**src/rtl/wb_queue_if.sv**
```systemverilog
// Bus bundle for the writeback queue: ALU/load requests, the register-file
// write port, operand hazard lookups and occupancy.
interface wb_queue_if #(parameter int DEPTH = 4);
    localparam int CW = $clog2(DEPTH) + 1;

    logic          alu_valid_i;
    logic [4:0]    alu_addr_i;
    logic [31:0]   alu_data_i;
    logic          alu_ready_o;
    logic          mem_valid_i;
    logic [4:0]    mem_addr_i;
    logic [31:0]   mem_data_i;
    logic          mem_ready_o;
    logic          write_enable_o;
    logic [4:0]    write_addr_o;
    logic [31:0]   write_data_o;
    logic [4:0]    lookup_addr_a_i;
    logic [4:0]    lookup_addr_b_i;
    logic          pending_a_o;
    logic          pending_b_o;
    logic [CW-1:0] count_o;

    modport slave (
        input  alu_valid_i, alu_addr_i, alu_data_i,
        input  mem_valid_i, mem_addr_i, mem_data_i,
        input  lookup_addr_a_i, lookup_addr_b_i,
        output alu_ready_o, mem_ready_o,
        output write_enable_o, write_addr_o, write_data_o,
        output pending_a_o, pending_b_o, count_o
    );

    modport master (
        output alu_valid_i, alu_addr_i, alu_data_i,
        output mem_valid_i, mem_addr_i, mem_data_i,
        output lookup_addr_a_i, lookup_addr_b_i,
        input  alu_ready_o, mem_ready_o,
        input  write_enable_o, write_addr_o, write_data_o,
        input  pending_a_o, pending_b_o, count_o
    );
endinterface

```
**src/rtl/wb_queue.sv**
```systemverilog
// Writeback queue: merges ALU and load results into one register-file write
// port in acceptance order, draining one entry per cycle; flags pending writes.
module wb_queue #(
    parameter int DEPTH = 4
) (
    input  logic      clk_i,
    input  logic      rsn_i,
    wb_queue_if.slave bus
);
    localparam int PW = $clog2(DEPTH);
    localparam int CW = PW + 1;

    logic [PW-1:0] head_q, head_d, tail_q, tail_d;
    logic [CW-1:0] count_q, count_d;
    logic          we_q, we_d;
    logic [4:0]    waddr_q, waddr_d;
    logic [31:0]   wdata_q, wdata_d;

    logic [4:0]    addr_mem_q [DEPTH];
    logic [31:0]   data_mem_q [DEPTH];

    logic          alu_ready_s, mem_ready_s, alu_push_s, mem_push_s, pop_s;
    logic [PW-1:0] mem_slot_s;
    logic [DEPTH-1:0] live_s;
    logic          pend_a_s, pend_b_s;

    // Acceptance, pointer/count next-state and drain of the head entry.
    always_comb begin
        alu_ready_s = (count_q < CW'(DEPTH));
        alu_push_s  = bus.alu_valid_i & alu_ready_s & (bus.alu_addr_i != 5'd0);
        // A same-cycle pop is deliberately not credited as free space.
        mem_ready_s = ((count_q + CW'(alu_push_s)) < CW'(DEPTH));
        mem_push_s  = bus.mem_valid_i & mem_ready_s & (bus.mem_addr_i != 5'd0);
        pop_s       = (count_q != {CW{1'b0}});
        mem_slot_s  = tail_q + PW'(alu_push_s);
        tail_d      = tail_q + PW'(alu_push_s) + PW'(mem_push_s);
        head_d      = head_q + PW'(pop_s);
        count_d     = count_q + CW'(alu_push_s) + CW'(mem_push_s) - CW'(pop_s);
        we_d        = pop_s;
        if (pop_s) begin
            waddr_d = addr_mem_q[head_q];
            wdata_d = data_mem_q[head_q];
        end else begin
            waddr_d = waddr_q;
            wdata_d = wdata_q;
        end
    end

    // Hazard lookup over live slots plus the write currently on the port.
    always_comb begin
        live_s   = {DEPTH{1'b0}};
        pend_a_s = 1'b0;
        pend_b_s = 1'b0;
        for (int j = 0; j < DEPTH; j++) begin
            live_s[j] = ({1'b0, PW'(j) - head_q} < count_q);
        end
        for (int k = 0; k < DEPTH; k++) begin
            pend_a_s = pend_a_s | (live_s[k] & (addr_mem_q[k] == bus.lookup_addr_a_i));
            pend_b_s = pend_b_s | (live_s[k] & (addr_mem_q[k] == bus.lookup_addr_b_i));
        end
        pend_a_s = (bus.lookup_addr_a_i != 5'd0) &
                   (pend_a_s | (we_q & (waddr_q == bus.lookup_addr_a_i)));
        pend_b_s = (bus.lookup_addr_b_i != 5'd0) &
                   (pend_b_s | (we_q & (waddr_q == bus.lookup_addr_b_i)));
    end

    // Entry storage; contents are qualified by head/count so need no reset.
    always_ff @(posedge clk_i) begin
        if (alu_push_s) begin
            addr_mem_q[tail_q] <= bus.alu_addr_i;
            data_mem_q[tail_q] <= bus.alu_data_i;
        end
        if (mem_push_s) begin
            addr_mem_q[mem_slot_s] <= bus.mem_addr_i;
            data_mem_q[mem_slot_s] <= bus.mem_data_i;
        end
    end

    // Control state and registered write port.
    always_ff @(posedge clk_i or negedge rsn_i) begin
        if (!rsn_i) begin
            head_q  <= {PW{1'b0}};
            tail_q  <= {PW{1'b0}};
            count_q <= {CW{1'b0}};
            we_q    <= 1'b0;
            waddr_q <= 5'd0;
            wdata_q <= 32'd0;
        end else begin
            head_q  <= head_d;
            tail_q  <= tail_d;
            count_q <= count_d;
            we_q    <= we_d;
            waddr_q <= waddr_d;
            wdata_q <= wdata_d;
        end
    end

    assign bus.alu_ready_o    = alu_ready_s;
    assign bus.mem_ready_o    = mem_ready_s;
    assign bus.write_enable_o = we_q;
    assign bus.write_addr_o   = waddr_q;
    assign bus.write_data_o   = wdata_q;
    assign bus.pending_a_o    = pend_a_s;
    assign bus.pending_b_o    = pend_b_s;
    assign bus.count_o        = count_q;
endmodule

```
**src/flat_wrapper.sv**
```systemverilog
// flat-port wrapper written by rule: the top's interface ports become plain ports
module wb_queue_flat 
#(
    parameter int DEPTH = 4
)
  (clk_i, rsn_i, bus_alu_valid_i, bus_alu_addr_i, bus_alu_data_i, bus_mem_valid_i, bus_mem_addr_i, bus_mem_data_i, bus_lookup_addr_a_i, bus_lookup_addr_b_i, bus_alu_ready_o, bus_mem_ready_o, bus_write_enable_o, bus_write_addr_o, bus_write_data_o, bus_pending_a_o, bus_pending_b_o, bus_count_o);
  wb_queue_if #(.DEPTH(DEPTH)) bus_i ();
  input  logic clk_i;
  input  logic rsn_i;
  input wire logic [$bits(bus_i.alu_valid_i)-1:0] bus_alu_valid_i;
  input wire logic [$bits(bus_i.alu_addr_i)-1:0] bus_alu_addr_i;
  input wire logic [$bits(bus_i.alu_data_i)-1:0] bus_alu_data_i;
  input wire logic [$bits(bus_i.mem_valid_i)-1:0] bus_mem_valid_i;
  input wire logic [$bits(bus_i.mem_addr_i)-1:0] bus_mem_addr_i;
  input wire logic [$bits(bus_i.mem_data_i)-1:0] bus_mem_data_i;
  input wire logic [$bits(bus_i.lookup_addr_a_i)-1:0] bus_lookup_addr_a_i;
  input wire logic [$bits(bus_i.lookup_addr_b_i)-1:0] bus_lookup_addr_b_i;
  output wire logic [$bits(bus_i.alu_ready_o)-1:0] bus_alu_ready_o;
  output wire logic [$bits(bus_i.mem_ready_o)-1:0] bus_mem_ready_o;
  output wire logic [$bits(bus_i.write_enable_o)-1:0] bus_write_enable_o;
  output wire logic [$bits(bus_i.write_addr_o)-1:0] bus_write_addr_o;
  output wire logic [$bits(bus_i.write_data_o)-1:0] bus_write_data_o;
  output wire logic [$bits(bus_i.pending_a_o)-1:0] bus_pending_a_o;
  output wire logic [$bits(bus_i.pending_b_o)-1:0] bus_pending_b_o;
  output wire logic [$bits(bus_i.count_o)-1:0] bus_count_o;
  assign bus_i.alu_valid_i = bus_alu_valid_i;
  assign bus_i.alu_addr_i = bus_alu_addr_i;
  assign bus_i.alu_data_i = bus_alu_data_i;
  assign bus_i.mem_valid_i = bus_mem_valid_i;
  assign bus_i.mem_addr_i = bus_mem_addr_i;
  assign bus_i.mem_data_i = bus_mem_data_i;
  assign bus_i.lookup_addr_a_i = bus_lookup_addr_a_i;
  assign bus_i.lookup_addr_b_i = bus_lookup_addr_b_i;
  assign bus_alu_ready_o = bus_i.alu_ready_o;
  assign bus_mem_ready_o = bus_i.mem_ready_o;
  assign bus_write_enable_o = bus_i.write_enable_o;
  assign bus_write_addr_o = bus_i.write_addr_o;
  assign bus_write_data_o = bus_i.write_data_o;
  assign bus_pending_a_o = bus_i.pending_a_o;
  assign bus_pending_b_o = bus_i.pending_b_o;
  assign bus_count_o = bus_i.count_o;
  wb_queue #(.DEPTH(DEPTH)) u_core (.clk_i(clk_i), .rsn_i(rsn_i), .bus(bus_i));
endmodule
```
**config.mk**
```make
export PLATFORM = ihp-sg13g2
export DESIGN_NAME = wb_queue_flat
export DESIGN_NICKNAME = d
export VERILOG_FILES = /design/src/rtl/wb_queue_if.sv /design/src/rtl/wb_queue.sv /design/src/flat_wrapper.sv
export SDC_FILE = /design/constraint.sdc
export NUM_CORES = 1
export LEC_CHECK = 0
export CAP_MARGIN = 0
export CORE_MARGIN = 18
export CORE_UTILIZATION = 30
export CTS_CLUSTER_DIAMETER = 60
export DETAILED_ROUTE_END_ITERATION = 8
export DONT_BUFFER_PORTS = 1
export HOLD_SLACK_MARGIN = 0.05
export PLACE_DENSITY_LB_ADDON = 0.05
export SLEW_MARGIN = 0
export SYNTH_ARGS = -nofsm -noshare
export SYNTH_HDL_FRONTEND = slang
export SYNTH_SLANG_ARGS = --single-unit
```
**constraint.sdc**
```tcl
create_clock -name clk_i -period 2.4 [get_ports clk_i]
set_input_delay 0.12 -clock clk_i [delete_from_list [all_inputs] [get_ports clk_i]]
set_output_delay 0.12 -clock clk_i [all_outputs]
set_load 0.03 [all_outputs]
```
==> metrics.md, run 1 <==
| Metric | Value |
|---|---|
| R2r startpoint | `u_core.bus.count_o[2]$_DFF_PN0_` |
| Drt pass-1 iters | `4` |
| TritonCTS buffer count | `49` |
| Psw | `4100 uW` |
| Crit path from | `u_core.bus.count_o[2]$_DFF_PN0_` |
| CTS tree | `built` |
| CP Capture Type | `flop` |
| CTS Sinks | `193` |
| Ratio of cells with drive above 1 in the final layout | `5.59%` |
| CP Class | `reg -> reg` |
| R2R setup slack | `0.25 ns` |
| Most common cell in the netlist | `dfrbpq_1` |
| First-pass GRT wire length | `72.2 mm` |
| Failing checks | `max-fanout violations` |
| Fmax | `464 MHz` |
| Core Box Area | `61300 sq um` |
| Outcome | `complete, but fails checks` |
| DR iter-0 viols | `341` |
| Net Sw Frac | `27.8%` |
| Average wire per standard cell | `38.7 um` |
| Area leader, netlist | `dfrbpq_1` |
| H-Tree Depth | `5` |
| Synth warnings | `1` |
| CTS resizes | `0` |
| PortBufs | `0` |
| Nets@finish | `1412` |
| Max-fanout violation count | `1` |
| Post-synth top cells | `dfrbpq_1 (193), o21ai_1 (155), nand2_1 (117)` |
| Top cell type's share of synthesized area | `50.5%` |
| Pwr/cell area | `654 nW/um^2` |
| Register area share after synthesis | `50.5%` |
| Int Pwr | `10600 uW` |
| Final Max Tran Viols | `0` |
| Synthesized area | `18700 sq um` |
| RSZ-0062 raised after global routing | `no` |
| Initial antenna violation count | `0` |
| DR vias/cell | `6.16` |
| Routability cong. | `0.479` |
| Final Cycle Share | `89.8%` |
| Type of origin of the critical path | `flop` |
| WHS Path Cells | `5` |
| # Max-Cap Violations | `0` |
| Number of diodes | `0` |
| Static Leak | `2.56 uW` |
| Die area | `81700 sq um` |
| Residual DRC | `0` |
| Hold Crit Class | `in -> reg` |
| Maximum vdd drop | `0.00660 V` |
| Post-synthesis cell count | `988` |
| Pin count of the biggest net entering global routing | `46` |
| Relative slew margins | `80.6%` |
| Count of different cell masters after synthesis | `35` |
| Period minus WS final | `2.15 ns` |
| Main synth FF type | `dfrbpq_1` |
| Routed Antenna Nets | `0` |
| Row count | `65` |
| Layout area overhead | `20.5%` |
| Reg2Reg Depth | `9` |
| Clock Latency Late Sink | `0.39 ns` |
| Routed wire length | `51.2 mm` |
| Mapped Avg Cell Area | `19.0 sq um` |
| Reg2reg end | `u_core.data_mem_q[3][24]$_DFFE_PP_` |
| Total grt overflow | `0` |
| Die height | `286 um` |
| Initial Util | `30.5%` |
| Longest Clk Path Bufs | `3` |
| Clock root cell | `buf_8` |
| Worst-path fanout max | `8` |
| Setup Viol. Count Final | `0` |
| DPL Wire Length | `36.2 mm` |
| Ranking of synthesized cells by area | `dfrbpq_1 (50%), mux4_1 (7.5%), o21ai_1 (7.5%), a22oi_1 (6.5%), nand2_1 (4.5%)` |
| Synth Register Bits | `193` |
| Gr usage total | `8.12%` |
| Total chip power | `14800 uW` |
| Fillcell total | `3878` |
| WP data required | `2.67 ns` |
| Number of tapcells | `0` |
| Combinational cell fraction of total power | `28.4%` |
| # IOs | `133` |
| CP Capture Point | `u_core.data_mem_q[3][24]$_DFFE_PP_` |
| Sequential share of power | `51.0%` |
| Vias in the first global route | `8652` |
| WP data arrival | `2.42 ns` |
| Via count | `8150` |
| Clock Skews | `0.00537 ns` |
| Post-CTS setup buffers | `0` |
| Hold-fix buffer count after cts | `112` |
| Slew @ Worst Pin | `0.485 ns` |
| Clk slew on worst S/H paths | `0.03 ns` |
| Clk pwr share | `20.7%` |
| Final Hold Violating Endpoints | `0` |
| Total negative slack | `0 ns` |
| Die X | `286 um` |
==> power groups by stage <==
stage / Clock [uW] / Sequential (uW) / Combinational, uW
3_3_place_gp: 0 / 7600 / 3930
3_5_place_dp: 0 / 7590 / 3910
2_1_floorplan: 0 / 7270 / 3320
6_report: 3050 / 7520 / 4190
5_1_grt: 3240 / 7680 / 4660
4_1_cts: 3100 / 7560 / 4240
==> logic make-up (layout without fill, tap and decap cells) <==
kind of cell    after synthesis  count (layout)  synth area share (%)
compound gates              285             285                  15.1
xor+xnor                     55              55                  4.26
buf+inv                     167             355                  9.86
flops                       193             193                  50.5
mux                          75              75                  11.2
other cells                   1             148                0.0387
simple gates                212             212                  9.09
==> worst max-delay path, stage by stage (launching register included) <==
cell and delay, ns:
dfrbpq_1 0.19, inv_2 0.14, nand2_1 0.12, nor3_1 0.34, buf_1 0.25, buf_1 0.24, buf_1 0.21, a22oi_1 0.10
dlygate4sd3_1 0.39, nand2_1 0.05
==> how the worst min path moves through the flow <==
stage	from	to	slack [ns]
2_1_floorplan	rsn_i	u_core.bus.count_o[0]$_DFF_PN0_	0.22
3_3_place_gp	rsn_i	u_core.bus.write_data_o[5]$_DFFE_PN0P_	0.24
3_5_place_dp	rsn_i	u_core.bus.write_data_o[5]$_DFFE_PN0P_	0.25
4_1_cts	bus_alu_valid_i	u_core.bus.count_o[1]$_DFF_PN0_	0.10
5_1_grt	bus_alu_valid_i	u_core.bus.count_o[1]$_DFF_PN0_	0.13
6_report	bus_alu_valid_i	u_core.bus.count_o[1]$_DFF_PN0_	0.13
==> metrics by stage <==
stage	cell area, sq um	std cells	util (%)	hold WS, ns	worst slack [ns]
final	22600	1323	36.8	0.130	0.245
after global routing	22600	1323	36.8	0.126	0.0266
after CTS	22500	1316	36.7	0.101	0.208
after detailed placement	19200	1154	31.3	0.247	0.569
after global placement	19200	1154	31.3	0.244	0.556
after floorplan	19800	1135	-	0.217	1.18
==> metal layers <==
layer   GRT usage [%]  share of wire, %  wire length, um
Metal2           19.4                52            26600
Metal3           13.6                46            23800
Metal4          0.110               1.6              836
Metal5              0             0.012                6
==> placed cells by master (no fill, tap or decap), types with 27 or more instances in the layout <==
cell type and instances:
nand2_1 117, tiehi 148, inv_1 85, mux4_1 37, a22oi_1 112, xor2_1 28, nor2_1 46, buf_1 94
xnor2_1 27, dlygate4sd3_1 112, mux2_1 37, dfrbpq_1 193, buf_8 33, o21ai_1 155
==> cell type report <==
type / count / area (sq um) / share of cell area, %
clock inverters: 1 / 5.44 / 0.0241
tie cells: 148 / 1070 / 4.76
inverters: 85 / 464 / 2.06
clock buffers: 49 / 1500 / 6.66
repair buffers: 220 / 2640 / 11.7
multi-input cells: 627 / 7420 / 32.9
flip-flops and latches: 193 / 9450 / 41.9
==> flip-flops by register name (all words and copies together) (netlist names) <==
signal                     cells
u_core.bus.write_enable_o      1
u_core.data_mem_q            128
u_core.bus.count_o             3
u_core.head_q                  2
u_core.bus.write_data_o       32
u_core.tail_q                  2
u_core.addr_mem_q             20
u_core.bus.write_addr_o        5
(Power assumes the default switching activity.)
==> run 2: changes to the inputs <==
--- a/config.mk
+++ b/config.mk
@@ -8,11 +8,13 @@
 export CAP_MARGIN = 0
 export CORE_MARGIN = 18
 export CORE_UTILIZATION = 30
+export CTS_BUF_LIST = sg13g2_buf_16
 export CTS_CLUSTER_DIAMETER = 60
 export DETAILED_ROUTE_END_ITERATION = 8
 export DONT_BUFFER_PORTS = 1
 export HOLD_SLACK_MARGIN = 0.05
 export PLACE_DENSITY_LB_ADDON = 0.05
+export RECOVER_POWER = 100
 export SLEW_MARGIN = 0
 export SYNTH_ARGS = -nofsm -noshare
 export SYNTH_HDL_FRONTEND = slang
==> constraint.sdc (replaced) <==
create_clock -name clk_i -period 1.8 [get_ports clk_i]
set_input_delay 0.09 -clock clk_i [delete_from_list [all_inputs] [get_ports clk_i]]
set_output_delay 0.09 -clock clk_i [all_outputs]
set_load 0.03 [all_outputs]
==> run 2 against run 1 <==
Effect of this change: the run still ends with max-fanout violations unresolved; critical path depth decreased by 1; non-clock buffer count decreased by 13; clock power increased by 83%; register-to-register slack got worse by 0.10 ns; setup slack got worse by 0.10 ns; sequential power increased by 33%; critical path type unchanged.
==> metrics.md, run 2 (synthesized netlist as in run 1, its figures left out) <==
| Metric | Value |
|---|---|
| CP delay by family, top | `buffers and inverters` |
| Die height | `286 um` |
| Total negative slack | `0 ns` |
| Longest Clk Path Bufs | `3` |
| Routed wl Metal4 | `1.04 mm` |
| Failing checks | `max-fanout violations` |
| CTS tree | `built` |
| RSZ-0062 raised after global routing | `no` |
| Maximum vdd drop | `0.0128 V` |
| H-Tree Depth | `5` |
| Slew @ Worst Pin | `0.485 ns` |
| CTS Sinks | `193` |
| Row count | `65` |
| CP Class | `reg -> reg` |
| Via count | `8239` |
| # Max-Cap Violations | `0` |
| DRT Metal2 WL | `25.9 mm` |
| WP buf/inv | `3` |
| TritonCTS buffer count | `49` |
| Worst stage delay on the critical path | `0.28 ns` |
| CP Cell Sequence | `buf_2 -> a221oi_1 -> o21ai_1 -> a21oi_1 -> buf_1 -> buf_1 -> o21ai_1 -> o21ai_1` |
| Layout area overhead | `22.9%` |
| Number of flip-flops in the largest register | `128` |
| Slowest stage cell, crit path | `buf_1` |
| DPL Wire Length | `36.6 mm` |
| Gr usage total | `8.10%` |
| Drt pass-1 iters | `4` |
| Relative slew margins | `80.6%` |
| Outcome | `complete, but fails checks` |
| Type of origin of the critical path | `flop` |
| CP Capture Type | `flop` |
| Pin count of the biggest net entering global routing | `46` |
| Period minus WS final | `1.66 ns` |
| First-pass GRT wire length | `72.4 mm` |
| Final Cycle Share | `92.1%` |
| Clock root cell | `buf_16` |
| DR vias/cell | `6.29` |
| Routed Antenna Nets | `0` |
| Fillcell total | `3840` |
| Residual DRC | `0` |
| Post-CTS setup buffers | `0` |
| Final Hold Violating Endpoints | `0` |
| Static Leak | `2.54 uW` |
| Final Max Tran Viols | `0` |
| Most common cell after layout, fill and taps aside | `dfrbpq_1` |
| Vias in the first global route | `8836` |
| Clk slew on worst S/H paths | `0.02 ns` |
| WP data arrival | `1.82 ns` |
| Clock Skews | `0.00508 ns` |
| PortBufs | `0` |
| Ratio of cells with drive above 1 in the final layout | `6.03%` |
| Worst-path fanout max | `8` |
| Hold Crit Class | `in -> reg` |
| DR iter-0 viols | `455` |
| Setup Viol. Count Final | `0` |
| Core Box Area | `61300 sq um` |
| Pwr/cell area | `917 nW/um^2` |
| Number of tapcells | `0` |
| Metal3 WL post-DR | `23.9 mm` |
| Total grt overflow | `0` |
| # IOs | `133` |
| Average wire per standard cell | `38.8 um` |
| Fmax | `603 MHz` |
| Max-fanout violation count | `1` |
| Initial Util | `30.5%` |
| Cell mode on critical path | `o21ai_1` |
| Routability cong. | `0.483` |
| Die area | `81700 sq um` |
| Min Hold Slack | `0.237 ns` |
| Top reg by flops | `u_core.data_mem_q` |
| Number of diodes | `0` |
| Most frequent cells in the layout | `dfrbpq_1 (192), o21ai_1 (155), tiehi (148), nand2_1 (117), a22oi_1 (112)` |
| Top routing layer in use | `Metal5` |
| Die X | `286 um` |
| Clock Latency Late Sink | `0.30 ns` |
| Nets@finish | `1399` |
| WP data required | `1.96 ns` |
| Routed wire length | `50.9 mm` |
| Initial antenna violation count | `0` |
run 2: per-layer routing:
metal,vias to the layer above,track usage (%)
Metal2,3908,19.0
Metal1,4173,-
Metal4,2,0.0263
Metal5,-,0
Metal3,156,13.9
run 2: stage by stage:
stage / utilization [%] / worst slack, ns / cell area, sq um / total power (uW) / std cells
after floorplan: - / 0.602 / 19800 / 14100 / 1135
after detailed placement: 31.5 / 0.171 / 19300 / 15500 / 1165
after CTS: 37.5 / 0.0145 / 23000 / 21400 / 1302
after global placement: 31.5 / 0.148 / 19300 / 15500 / 1165
final: 37.6 / 0.142 / 23000 / 21100 / 1310
after global routing: 37.6 / 0.00924 / 23000 / 22300 / 1310
run 2: where the power goes:
| group | internal [uW] | switching (uW) | total [uW] |
|---|---|---|---|
| clock network | 3950 | 1640 | 5580 |
| logic | 2710 | 2790 | 5500 |
| registers | 8750 | 1290 | 10000 |
run 2: tightest hold or removal path, delay by kind of cell:
family | cells | cell delay, ns
AOI/OAI and AO/OA | 3 | 0.28
and+or+nand+nor | 1 | 0.07
buffers and inverters | 1 | 0.04
run 2: cell type report:
type / instances / area [sq um] / area share (%)
flip-flops and latches: 193 / 9460 / 41.1
multi-input cells: 627 / 7450 / 32.4
repair buffers: 207 / 2360 / 10.2
clock buffers: 49 / 2220 / 9.65
tie cells: 148 / 1070 / 4.66
inverters: 85 / 464 / 2.02
clock inverters: 1 / 5.44 / 0.0236
run 2: path summary, 6_finish.rpt:
path	start	endpoint	slack [ns]	cells past startpoint
hold reg to reg	u_core.data_mem_q[3][23]$_DFFE_PP_	u_core.data_mem_q[3][23]$_DFFE_PP_	0.28	2
max in group asynchronous	rsn_i	u_core.bus.write_data_o[19]$_DFFE_PN0P_	0.59	4
setup / recovery	u_core.bus.count_o[0]$_DFF_PN0_	u_core.data_mem_q[1][14]$_DFFE_PP_	0.14	8
min in group asynchronous	rsn_i	u_core.tail_q[0]$_DFF_PN0_	0.81	3
hold / removal	bus_alu_addr_i[3]	u_core.bus.count_o[1]$_DFF_PN0_	0.24	5
setup reg to reg	u_core.bus.count_o[0]$_DFF_PN0_	u_core.data_mem_q[1][14]$_DFFE_PP_	0.14	8
run 2: what timing repair did:
action                                 4_1_cts  5_1_grt
setup endpoints to repair                    0       11
gates resized for setup                      0       14
endpoints found under the hold margin      193        0
hold buffers                                87        0
==> run 3: changes to the inputs <==
==> constraint.sdc (replaced) <==
create_clock -name clk_i -period 1.8 [get_ports clk_i]
set_input_delay 0.18 -clock clk_i [delete_from_list [all_inputs] [get_ports clk_i]]
set_output_delay 0.18 -clock clk_i [all_outputs]
set_load 0.03 [all_outputs]
==> run 3 against run 2 <==
Effect of this change: the flow still finishes with violations (max-fanout violations); final area rose by 2.1%; first-iteration DRC count decreased by 0.22%; critical path depth increased by 1; register-to-register slack is essentially flat; critical path type is now reg -> out.
==> metrics.md, run 3 (synthesized netlist as in run 1, its figures left out) <==
| Metric | Value |
|---|---|
| Outcome | `complete, but fails checks` |
| Failing checks | `max-fanout violations` |
| DR vias/cell | `6.19` |
| Die area | `81700 sq um` |
| Routability cong. | `0.483` |
| Top reg by flops | `u_core.data_mem_q` |
| Slowest stage cell, crit path | `dfrbpq_2` |
| DR iter-0 viols | `454` |
| First-pass GRT wire length | `73.2 mm` |
| Total chip power | `21400 uW` |
| Clk slew on worst S/H paths | `0.02 ns` |
| Number of diodes | `0` |
| Fillcell total | `3834` |
| Slew @ Worst Pin | `0.376 ns` |
| CP Cell Sequence | `buf_2 -> nand3_1 -> nor2b_1 -> o21ai_1 -> buf_2 -> and4_1 -> nor4_1 -> a21oi_1 -> buf_8` |
| Static Leak | `2.52 uW` |
| Row count | `65` |
| Pin count of the biggest net entering global routing | `26` |
| Number of tapcells | `0` |
| Gr usage total | `8.24%` |
| Hold Crit Class | `in -> async` |
| Cell mode on critical path | `buf_2` |
| Placed Area | `19500 sq um` |
| Vias in the first global route | `8809` |
| Ratio of cells with drive above 1 in the final layout | `7.60%` |
| # Max-Cap Violations | `0` |
| Maximum vdd drop | `0.0150 V` |
| Fmax | `603 MHz` |
| Drt pass-1 iters | `4` |
| CP delay by family, top | `simple AND/OR/NAND/NOR gates` |
| Final Hold Violating Endpoints | `0` |
| Final core utilization | `38.3%` |
| WP buf/inv | `3` |
| WP data arrival | `1.48 ns` |
| Total negative slack | `0 ns` |
| CP Capture Type | `output pin` |
| Period minus WS final | `1.66 ns` |
| Core Box Area | `61300 sq um` |
| Relative slew margins | `85.0%` |
| Die X | `286 um` |
| Routed wire length | `51.4 mm` |
| Routed Antenna Nets | `0` |
| WP data required | `1.62 ns` |
| H-Tree Depth | `5` |
| Initial antenna violation count | `0` |
| Clock Latency Late Sink | `0.30 ns` |
| Die height | `286 um` |
| Via count | `8230` |
| Area of the multi-input gates | `7460 sq um` |
| Average wire per standard cell | `38.7 um` |
| Nets@finish | `1418` |
| Residual DRC | `0` |
| Pwr/cell area | `910 nW/um^2` |
| DPL Wire Length | `36.7 mm` |
| Max-fanout violation count | `1` |
| Type of origin of the critical path | `flop` |
| Number of flip-flops in the largest register | `128` |
| Clock Skews | `0.00981 ns` |
| CTS tree | `built` |
| Setup Viol. Count Final | `0` |
| Clock root cell | `buf_16` |
| Layout area overhead | `25.5%` |
| CTS Sinks | `193` |
| Reg area | `9460 sq um` |
| Initial Util | `30.5%` |
| Final Max Tran Viols | `0` |
| # IOs | `133` |
| Final Cycle Share | `92.1%` |
| Most common cell after layout, fill and taps aside | `dfrbpq_1` |
| CP Class | `reg -> out` |
| RSZ-0062 raised after global routing | `no` |
| Most frequent cells in the layout | `dfrbpq_1 (191), o21ai_1 (155), tiehi (148), nand2_1 (117), a22oi_1 (112)` |
| Longest Clk Path Bufs | `3` |
| Total grt overflow | `0` |
| TritonCTS buffer count | `49` |
| PortBufs | `0` |
| Worst stage delay on the critical path | `0.22 ns` |
| Cell area after layout | `23500 sq um` |
| Worst-path fanout max | `8` |
## run 3: cell types whose count changed in the layout (fill, tap and decap cells not counted), sizes merged
cell,delta
dlygate4sd3,+19
## run 3: through the flow
step / worst slack [ns] / hold WS [ns] / cells
global route: 0.00638 / 0.0505 / 1329
CTS: 0.00617 / 0.0527 / 1324
floorplan: 0.521 / 0.260 / 1135
finish: 0.141 / 0.00732 / 1329
global placement: 0.168 / 0.275 / 1169
detailed placement: 0.180 / 0.274 / 1169
## run 3: timing repair
action	4_1_cts	5_1_grt
endpoints found under the setup margin	2	15
resized for setup	2	11
hold endpoints to repair	169	2
pin swaps	0	2
hold buffers	105	1
setup buffers	0	1
## run 3: path summary, 6_finish.rpt
check	startpoint	endpoint	slack (ns)	depth (start not counted)
worst max-delay path	u_core.bus.count_o[1]$_DFF_PN0_	bus_pending_b_o	0.14	9
worst min-delay path	rsn_i	u_core.bus.write_addr_o[4]$_DFFE_PN0P_	0.007	0
worst max register to register	u_core.bus.count_o[1]$_DFF_PN0_	u_core.data_mem_q[2][18]$_DFFE_PP_	0.14	8
worst min register to register	u_core.data_mem_q[3][20]$_DFFE_PP_	u_core.data_mem_q[3][20]$_DFFE_PP_	0.28	2
max in group asynchronous	rsn_i	u_core.tail_q[0]$_DFF_PN0_	0.37	4
min in group clk_i	bus_alu_addr_i[4]	u_core.addr_mem_q[3][4]$_DFFE_PP_	0.08	2
## run 3: cell type report
| cell class | instances | area share, % |
|---|---|---|
| Tie cell | 148 | 4.57 |
| Sequential cell | 193 | 40.2 |
| Timing Repair Buffer | 226 | 12.1 |
| Multi-Input combinational cell | 627 | 31.7 |
| Clock buffer | 49 | 9.45 |
| Inverter | 85 | 1.98 |
| Clock inverter | 1 | 0.0231 |
## run 3: layer usage
layer   GRT usage [%]  vias to the layer above  wire (um)
Metal5              0                        -         24
Metal4         0.0316                        2       1190
Metal3           13.8                      157      23700
Metal2           19.7                     3871      26500
Metal1              -                     4200          -
## run 3: report_power, final
part           internal (uW)  switching (uW)  total, uW
combinational           2930            2860       5790
clock                   3950            1650       5600
sequential              8750            1270      10000
## run 3: worst register-to-register path, stage delays in order, from the launching register on
cell and delay, ns:
dfrbpq_2 0.21, nand2_1 0.09, nand4_1 0.16, a21oi_2 0.11
buf_2 0.17, buf_1 0.26, a22oi_1 0.10, dlygate4sd3_1 0.40
o21ai_1 0.03
